--- src/rtl/window_stream_3x3.sv ---
// Streams a stored frame out of BRAM once, in raster order, and emits every interior
// 3x3 window over a valid/ready port with a one-entry skid register for backpressure.
module window_stream_3x3 #(
  parameter int IMG_WIDTH  = 130,
  parameter int IMG_HEIGHT = 130,
  parameter int DATA_W     = 8,
  parameter int ADDR_W     = 15,
  parameter int COORD_W    = 8
) (
  input  logic                  clk,
  input  logic                  reset,
  input  logic                  start,
  output logic                  rd_en,
  output logic [ADDR_W-1:0]     rd_addr,
  input  logic [DATA_W-1:0]     rd_data,
  output logic [9*DATA_W-1:0]   win_data,
  output logic                  win_valid,
  input  logic                  win_ready,
  output logic [COORD_W-1:0]    win_row,
  output logic [COORD_W-1:0]    win_col,
  output logic                  busy,
  output logic                  frame_done
);

  localparam int NPIX  = IMG_WIDTH * IMG_HEIGHT;
  localparam int IDX_W = (IMG_WIDTH > 1) ? $clog2(IMG_WIDTH) : 1;
  localparam logic [ADDR_W-1:0]  LAST_ADDR    = ADDR_W'(NPIX - 1);
  localparam logic [COORD_W-1:0] LAST_COL     = COORD_W'(IMG_WIDTH - 1);
  localparam logic [COORD_W-1:0] LAST_ROW     = COORD_W'(IMG_HEIGHT - 1);
  localparam logic [COORD_W-1:0] LAST_WIN_COL = COORD_W'(IMG_WIDTH - 2);
  localparam logic [COORD_W-1:0] LAST_WIN_ROW = COORD_W'(IMG_HEIGHT - 2);

  typedef enum logic [1:0] {S_IDLE, S_RUN, S_DRAIN, S_DONE} state_t;

  state_t                r_state;
  state_t                w_state_nxt;
  logic [ADDR_W-1:0]     r_rd_addr;
  logic                  r_inflight;
  logic                  r_skid_valid;
  logic [DATA_W-1:0]     r_skid;
  logic [COORD_W-1:0]    r_pc;
  logic [COORD_W-1:0]    r_pr;
  logic [3*DATA_W-1:0]   r_col0;
  logic [3*DATA_W-1:0]   r_col1;
  logic [9*DATA_W-1:0]   r_win_data;
  logic                  r_win_valid;
  logic [COORD_W-1:0]    r_win_row;
  logic [COORD_W-1:0]    r_win_col;
  logic [DATA_W-1:0]     r_lb0 [IMG_WIDTH];
  logic [DATA_W-1:0]     r_lb1 [IMG_WIDTH];

  logic                  w_stall;
  logic                  w_rd;
  logic                  w_proc;
  logic                  w_emit;
  logic                  w_last_acc;
  logic [DATA_W-1:0]     w_pix;
  logic [IDX_W-1:0]      w_idx;
  logic [3*DATA_W-1:0]   w_newcol;
  logic [9*DATA_W-1:0]   w_win;

  // Handshake: a window transfers on every cycle with win_valid && win_ready; while
  // win_valid && !win_ready all output fields hold, and win_ready alone is ignored.
  assign w_stall    = r_win_valid && !win_ready;
  assign w_rd       = (r_state == S_RUN) && !r_skid_valid && !w_stall;
  assign w_proc     = (r_skid_valid || r_inflight) && !w_stall;
  assign w_pix      = r_skid_valid ? r_skid : rd_data;
  assign w_idx      = r_pc[IDX_W-1:0];
  assign w_newcol   = {w_pix, r_lb0[w_idx], r_lb1[w_idx]};
  assign w_emit     = w_proc && (r_pc >= COORD_W'(2)) && (r_pr >= COORD_W'(2));
  assign w_last_acc = r_win_valid && win_ready &&
                      (r_win_row == LAST_WIN_ROW) && (r_win_col == LAST_WIN_COL);

  always_comb begin
    w_win = '0;
    for (int wr = 0; wr < 3; wr++) begin
      w_win[(3*wr+0)*DATA_W +: DATA_W] = r_col0[wr*DATA_W +: DATA_W];
      w_win[(3*wr+1)*DATA_W +: DATA_W] = r_col1[wr*DATA_W +: DATA_W];
      w_win[(3*wr+2)*DATA_W +: DATA_W] = w_newcol[wr*DATA_W +: DATA_W];
    end
  end

  always_comb begin
    w_state_nxt = r_state;
    case (r_state)
      S_IDLE:  if (start) w_state_nxt = S_RUN;
      S_RUN:   if (w_rd && (r_rd_addr == LAST_ADDR)) w_state_nxt = S_DRAIN;
      S_DRAIN: if (w_last_acc) w_state_nxt = S_DONE;
      S_DONE:  w_state_nxt = S_IDLE;
      default: w_state_nxt = S_IDLE;
    endcase
  end

  always_ff @(posedge clk) begin
    if (reset) begin
      r_state      <= S_IDLE;
      r_rd_addr    <= '0;
      r_inflight   <= 1'b0;
      r_skid_valid <= 1'b0;
      r_skid       <= '0;
      r_pc         <= '0;
      r_pr         <= '0;
      r_col0       <= '0;
      r_col1       <= '0;
      r_win_data   <= '0;
      r_win_valid  <= 1'b0;
      r_win_row    <= '0;
      r_win_col    <= '0;
    end else begin
      r_state    <= w_state_nxt;
      r_inflight <= w_rd;
      if ((r_state == S_IDLE) && start) begin
        r_rd_addr <= '0;
        r_pc      <= '0;
        r_pr      <= '0;
      end
      if (w_rd) r_rd_addr <= (r_rd_addr == LAST_ADDR) ? '0 : r_rd_addr + ADDR_W'(1);
      // A pixel landing while the output is stalled waits in the skid register.
      if (r_inflight && w_stall) begin
        r_skid       <= rd_data;
        r_skid_valid <= 1'b1;
      end else if (w_proc) begin
        r_skid_valid <= 1'b0;
      end
      if (w_proc) begin
        r_col0 <= r_col1;
        r_col1 <= w_newcol;
        if (r_pc == LAST_COL) begin
          r_pc <= '0;
          r_pr <= (r_pr == LAST_ROW) ? '0 : r_pr + COORD_W'(1);
        end else begin
          r_pc <= r_pc + COORD_W'(1);
        end
      end
      if (!w_stall) begin
        r_win_valid <= w_emit;
        if (w_emit) begin
          r_win_data <= w_win;
          r_win_row  <= r_pr - COORD_W'(1);
          r_win_col  <= r_pc - COORD_W'(1);
        end
      end
    end
  end

  // Line buffers carry no reset: rows 0 and 1 of each frame overwrite them before use.
  always_ff @(posedge clk) begin
    if (w_proc) begin
      r_lb1[w_idx] <= r_lb0[w_idx];
      r_lb0[w_idx] <= w_pix;
    end
  end

  assign rd_en      = w_rd;
  assign rd_addr    = r_rd_addr;
  assign win_data   = r_win_data;
  assign win_valid  = r_win_valid;
  assign win_row    = r_win_row;
  assign win_col    = r_win_col;
  assign busy       = (r_state == S_RUN) || (r_state == S_DRAIN);
  assign frame_done = (r_state == S_DONE);

endmodule

--- config.mk ---
export PLATFORM = ihp-sg13g2
export DESIGN_NAME = window_stream_3x3
export DESIGN_NICKNAME = d
export VERILOG_FILES = /design/src/rtl/window_stream_3x3.sv
export SDC_FILE = /design/constraint.sdc
export NUM_CORES = 2
export LEC_CHECK = 0
export ABC_AREA = 1
export BUFFER_PORTS_ARGS = -buffer_cell sg13g2_buf_2
export CAP_MARGIN = 0
export CORE_MARGIN = 20
export CORE_UTILIZATION = 38
export DETAILED_ROUTE_END_ITERATION = 8
export PLACE_DENSITY = 0.62
export SLEW_MARGIN = 20
export SYNTH_ARGS = -nofsm -noshare
export SYNTH_HDL_FRONTEND = slang
export SYNTH_SLANG_ARGS = --single-unit
--- constraint.sdc ---
create_clock -name clk -period 1.7 [get_ports clk]
set_input_delay 0.085 -clock clk [delete_from_list [all_inputs] [get_ports clk]]
set_output_delay 0.085 -clock clk [all_outputs]
set_load 0.01 [all_outputs]
; After elaboration in Yosys (flattened, before gate mapping)
; Memories as Yosys holds them, arrays and structs flattened. A register that Yosys moved wholly into a read port is not among the register bits.
; Index checks and enable logic that the tools add are counted.
[word_totals]
mem_bits_rw = 2080
word_cells = 80
output_inout_bits = 107
ff_bits = 180
memories = 2
inputBits = 12
[memory_table]
columns = name, words, word_bits, rd, rd_clocked_by_memory_dff, write_ports, line
row1 = r_lb0, 130, 8, 1, 1, 1, 49  ; logic [DATA_W-1:0] r_lb0 [IMG_WIDTH];
row2 = r_lb1, 130, 8, 1, 1, 1, 50  ; logic [DATA_W-1:0] r_lb1 [IMG_WIDTH];
[classes]
addsub = 5
bitwise = 1
mux = 23
reduce_logical = 23
order_cmp = 2
eq_ne = 11
[op_table]
columns = op, count
row1 = 2-to-1 mux 8 bit, 12
row2 = 2-to-1 mux 15 bit, 3
row3 = equality test 8 bit (second input constant), 4
row4 = adder 8 x 1 -> 8 bit (second input constant), 2
row5 = >= comparator 8 x 2 -> 1 bit (second input constant), 2
row6 = subtractor 8 x 1 -> 8 bit (second input constant), 2
row7 = adder 15 x 1 -> 15 bit (second input constant), 1
row8 = equality test 15 bit (second input constant), 1
row9 = logical AND 1 bit, 12
row10 = one-hot mux 2 bit (4 select lines), 1
row11 = 2-to-1 mux 2 bit, 3
row12 = != test 2 bit (second input constant), 3
row13 = nonzero test 2 bit, 3
row14 = equality test 2 bit (second input constant), 2
row15 = 2-to-1 mux 1 bit, 4
row16 = logical NOT 1 bit, 3
row17 = AND reduction 3 bit, 1
row18 = equality test 2 x 1 -> 1 bit (second input constant), 1
row19 = logical NOT 2 bit, 1
row20 = logical OR 1 bit, 2
row21 = AND reduction 2 bit, 1
row22 = inverter 1 bit, 1

; Longest topological paths before layout
[logic_depth]
word_depth = 7
depth_mapped = 21
depth_no_buf = 15

; Worst setup path after synthesis
; Ideal clock, no wire load.
[synth_timing]
path_kind = register to register
start = register (tool-made name)
end = memory r_lb1[56][2]
n_path_buf = 8
arrival_time_ns = 1.480
stages_incl_launch_ff = 19
synth_period_minus_slack_ns = 1.604
t_required_ns = 1.576
path_slack_ns = 0.096
setup_ns = 0.124
path_cell_list = dfrbpq_1 -> buf_8 -> buf_8 -> buf_4 -> buf_4 -> a21oi_1 -> o21ai_1 -> nand3_1 -> nand3_1 -> nand3_1 -> nand3_1 -> nand3_1 -> nand3_1 -> buf_1 -> nand2_1 -> buf_4 -> buf_8 -> buf_8 -> a21oi_1
[synth_rtl]
columns = element, line
row1 = end: declaration, 50

==> summary.txt <==
Pwr
  • Power density relative to cell area: 517 nW/um^2
  • Leakage: 18700 nW
  • Peak supply drop: 32.7 mV

Global routing
  • Vias in the first global route: 101257
  • Initial antenna violation count: 4
  • Total gr overflow: 0
  • Global-route wire length before repair: 762000 um
  • Maximum number of pins on one net before global-route repair: 9
  • Total routing usage reported by global routing: 0.107

Setup path
  • Cell type group with the largest total delay on the critical path: buffers and inverters
  • WP buf/inv: 10
  • Number of cells on the worst reg-to-reg path: 20
  • Critical-path cell list: buf_16 -> buf_16 -> buf_16 -> buf_4 -> buf_1 -> a21oi_2 -> o21ai_1 -> nand3_1 -> nand3_1 -> nand3_1 -> buf_4 -> nand3_1 -> nand3_1 -> nand3_1 -> nand2_2 -> buf_16 -> buf_4 -> buf_16 -> buf_16 -> a21oi_1
  • Data arrival time at the worst-slack endpoint: 2.82 ns
  • Nature of the critical path startpoint: flip-flop
  • Critical path class: reg -> reg
  • Worst Path Max Fanout: 8
  • Levels on crit path: 20
  • Crit path largest cell delay: 0.22 ns
  • Worst setup path endpoint: r_lb1[71][0]
  • Cell at the slowest stage of the critical path: sg13g2_dfrbpq_2
  • Endpoint type of the worst setup path: flip-flop
  • Setup slack of the most critical reg-to-reg path: -0.79 ns
  • Capturing point of the worst reg2reg path: r_lb1[71][0]
  • CP Data Required Time: 2.03 ns

Detailed routing
  • Metal4 WL post-DR: 21400 um
  • Antenna viol nets, final: 0
  • Post-route DRC violation count: 0
  • Count of vias placed by the detailed router: 102539
  • Routed len/inst: 28.1 um
  • Initial DRC count: 5614
  • Post-detailed-route via-to-cell ratio: 5.52
  • Metal2 wire length: 260000 um
  • Routed WL: 522000 um
  • First-pass iteration count of the detailed router: 5
  • Wire length on Metal3: 241000 um

Timing
  • Post-Route Skew: 0.0251 ns
  • Share of the clock period used by the worst path: 1.46
  • Max Clk Rate: 402 MHz
  • Final hold slack: 0.219 ns
  • Setup repair after global routing missed its margin: true
  • Pins Over Slew Limit: 0
  • Number of max-fanout violations in the final report: 0
  • Final critical path time including I/O delays and setup: 2.49 ns
  • Setup total negative slack: -737.12 ns
  • Final hold vios: 0
  • Worst Slack Setup Final: -0.790 ns
  • Count of final setup violators: 1461
  • Max-Slew Margin vs Limit: 0.758
  • Slew at the pin closest to its max-slew limit: 0.606 ns

Synth
  • Synth cell types: 31
  • Library cell occupying the most area in the post-synthesis netlist: sg13g2_dfrbpq_1
  • Ranking of synthesized cells by area: sg13g2_dfrbpq_1 54%, sg13g2_a21oi_1 8.8%, sg13g2_nand2_1 8.3%, sg13g2_nor2_1 6.0%, sg13g2_nand3_1 6.0%
  • Post-synthesis area per instance: 15.2 sq um
  • Instance count of the mapped netlist: 13608
  • Main synth FF type: sg13g2_dfrbpq_1
  • Fraction of post-synthesis cell area in the top cell type by area: 0.537
  • Number of synthesized register bits: 2268
  • Fraction of the yosys area taken by sequential cells: 0.537
  • Warning count from the yosys run: 1
  • Synth Cell Area: 207000 sq um

Run status
  • Result of the run: finished with violations
  • Violations in the final reports: negative setup slack

Finish
  • Layout area overhead: 31.4%
  • Register Area: 111000 sq um
  • Multi-input gate area: 75700 sq um
  • Ratio of cells with drive above 1 in the final layout: 0.126
  • Net count of the finished layout: 18550
  • Number of inserted filler cells in the final layout: 30924
  • Antenna diode count: 0

Hold path
  • Worst min-delay path category: in -> reg

Floorplanning
  • Count of standard-cell rows: 194
  • Ports: 119
  • Floorplan die area: 605000 sq um
  • Die width: 778 um
  • Core region area: 541000 sq um
  • Floorplan die height: 778 um
  • Starting density of the core: 0.382
  • Well Taps: 0

Place
  • Input/output buffers: 118
  • Final HPWL from detailed placement: 404000 um
  • Global placer's final weighted congestion: 0.528

Clocking
  • Clock sinks: 2268
  • Max Buffers Root-to-Sink: 4
  • Clock tree root driver cell: sg13g2_buf_16
  • Inserted Clock Buffers: 357
  • Clock-pin slew of the registers on the worst-case setup and hold paths: 0.03 ns
  • Count of H-tree levels built during CTS: 6
  • TritonCTS clock tree: done
  • Clock latency reported for the late side of the worst-skew pair: 0.46 ns

Run
  • # Max-Cap Violations: 0
[cells in the mapped netlist, drive strengths merged (6+ instances only)]
cell,count
a21oi,1999
a22oi,12
buf,1339
dfrbpq,2268
inv,976
nand2,2382
nand2b,373
nand3,1366
nand3b,79
nor2,1714
nor2b,22
nor3,53
nor4,9
o21ai,997
xnor2,6
[metal layers]
metal / track usage / vias up / share of wire
Metal5: 0 / - / 0.00066
Metal1: - / 53525 / -
Metal2: 0.248 / 46587 / 0.50
Metal3: 0.182 / 2390 / 0.46
Metal4: 0.00304 / 37 / 0.041
[placed cells by master, fill, tap and decap left out, drive strengths merged, types with 4 or more instances in the layout]
cell,netlist,routed
buf,1339,4016
nand2b,373,373
nor4,9,9
inv,976,977
a221oi,4,4
o21ai,997,997
nor3,53,53
tiehi,1,2268
dlygate4sd3,0,20
nand2,2382,2382
nor2b,22,22
a21oi,1999,1999
nor2,1714,1714
nand3,1366,1366
a22oi,12,12
xnor2,6,6
nand3b,79,79
dfrbpq,2268,2268
[cell type report]
class	count	area share
Sequential cell	2268	0.409
Multi-Input combinational cell	9024	0.279
Timing Repair Buffer	3643	0.167
Clock buffer	393	0.0656
Tie cell	2268	0.0606
Inverter	976	0.0196
Clock inverter	1	0.0000401
[report_power, final]
part	internal (mW)	switching, mW
logic	7.75	8.99
registers	72.5	0.381
clock network	33.6	17.3
[kinds of logic after synthesis]
kind of cell              share of synthesized area
and+or+nand+nor                               0.229
AOI/OAI and AO/OA                             0.133
buffers and inverters                         0.101
DFF                                           0.537
xor gates and xnor gates                   0.000491
other                                     0.0000351
[how the worst min path moves through the flow]
stage                           from    endpoint  slack (ns)  cells after the start
after floorplan           rd_data[7]   r_skid[7]        0.18                      2
after global placement    rd_data[3]   r_skid[3]        0.27                      3
after detailed placement  rd_data[3]   r_skid[3]        0.27                      3
after CTS                 rd_data[5]   r_skid[5]       0.008                      4
after global routing      rd_data[5]   r_skid[5]        0.05                      4
final                          reset  win_col[2]        0.22                      3
[stage by stage]
step	instances	setup slack, ns	area [sq um]	util	power, mW
floorplan	15875	0.0958	223000	-	80.4
global placement	18107	-1.09	249000	0.460	87.2
detailed placement	18111	-1.12	249000	0.460	87.3
CTS	18553	-0.802	269000	0.498	139
global route	18573	-1.03	272000	0.503	144
finish	18573	-0.790	272000	0.503	141
[worst register-to-register path, stage by stage, from the launching register on]
cell and delay [ns]:
sg13g2_dfrbpq_2 0.22, sg13g2_buf_16 0.11, sg13g2_buf_16 0.10, sg13g2_buf_16 0.10
sg13g2_buf_4 0.09, sg13g2_buf_1 0.10, sg13g2_a21oi_2 0.07, sg13g2_o21ai_1 0.06
sg13g2_nand3_1 0.06, sg13g2_nand3_1 0.15, sg13g2_nand3_1 0.09, sg13g2_buf_4 0.12
sg13g2_nand3_1 0.21, sg13g2_nand3_1 0.15, sg13g2_nand3_1 0.19, sg13g2_nand2_2 0.12
sg13g2_buf_16 0.12, sg13g2_buf_4 0.11, sg13g2_buf_16 0.08, sg13g2_buf_16 0.08
sg13g2_a21oi_1 0.06
[what timing repair did]
item / CTS / global route
endpoints found under the hold margin: 55 / 0
setup endpoints to repair: 1727 / 2145
setup buffers: 36 / 27
hold buffers: 20 / 0
gates resized for setup: 294 / 259
pin swaps: 98 / 66
[registers in the layout, summed over array words and instances (netlist names), named ones only]
signal        cells
r_lb0          1040
r_lb1          1040
win_data         72
r_col0           24
r_col1           24
rd_addr          15
r_pc              8
r_pr              8
r_skid            8
win_col           8
win_row           8
r_state           2
r_inflight        1
r_skid_valid      1
win_valid         1
Power figures use the tool's default switching activity.
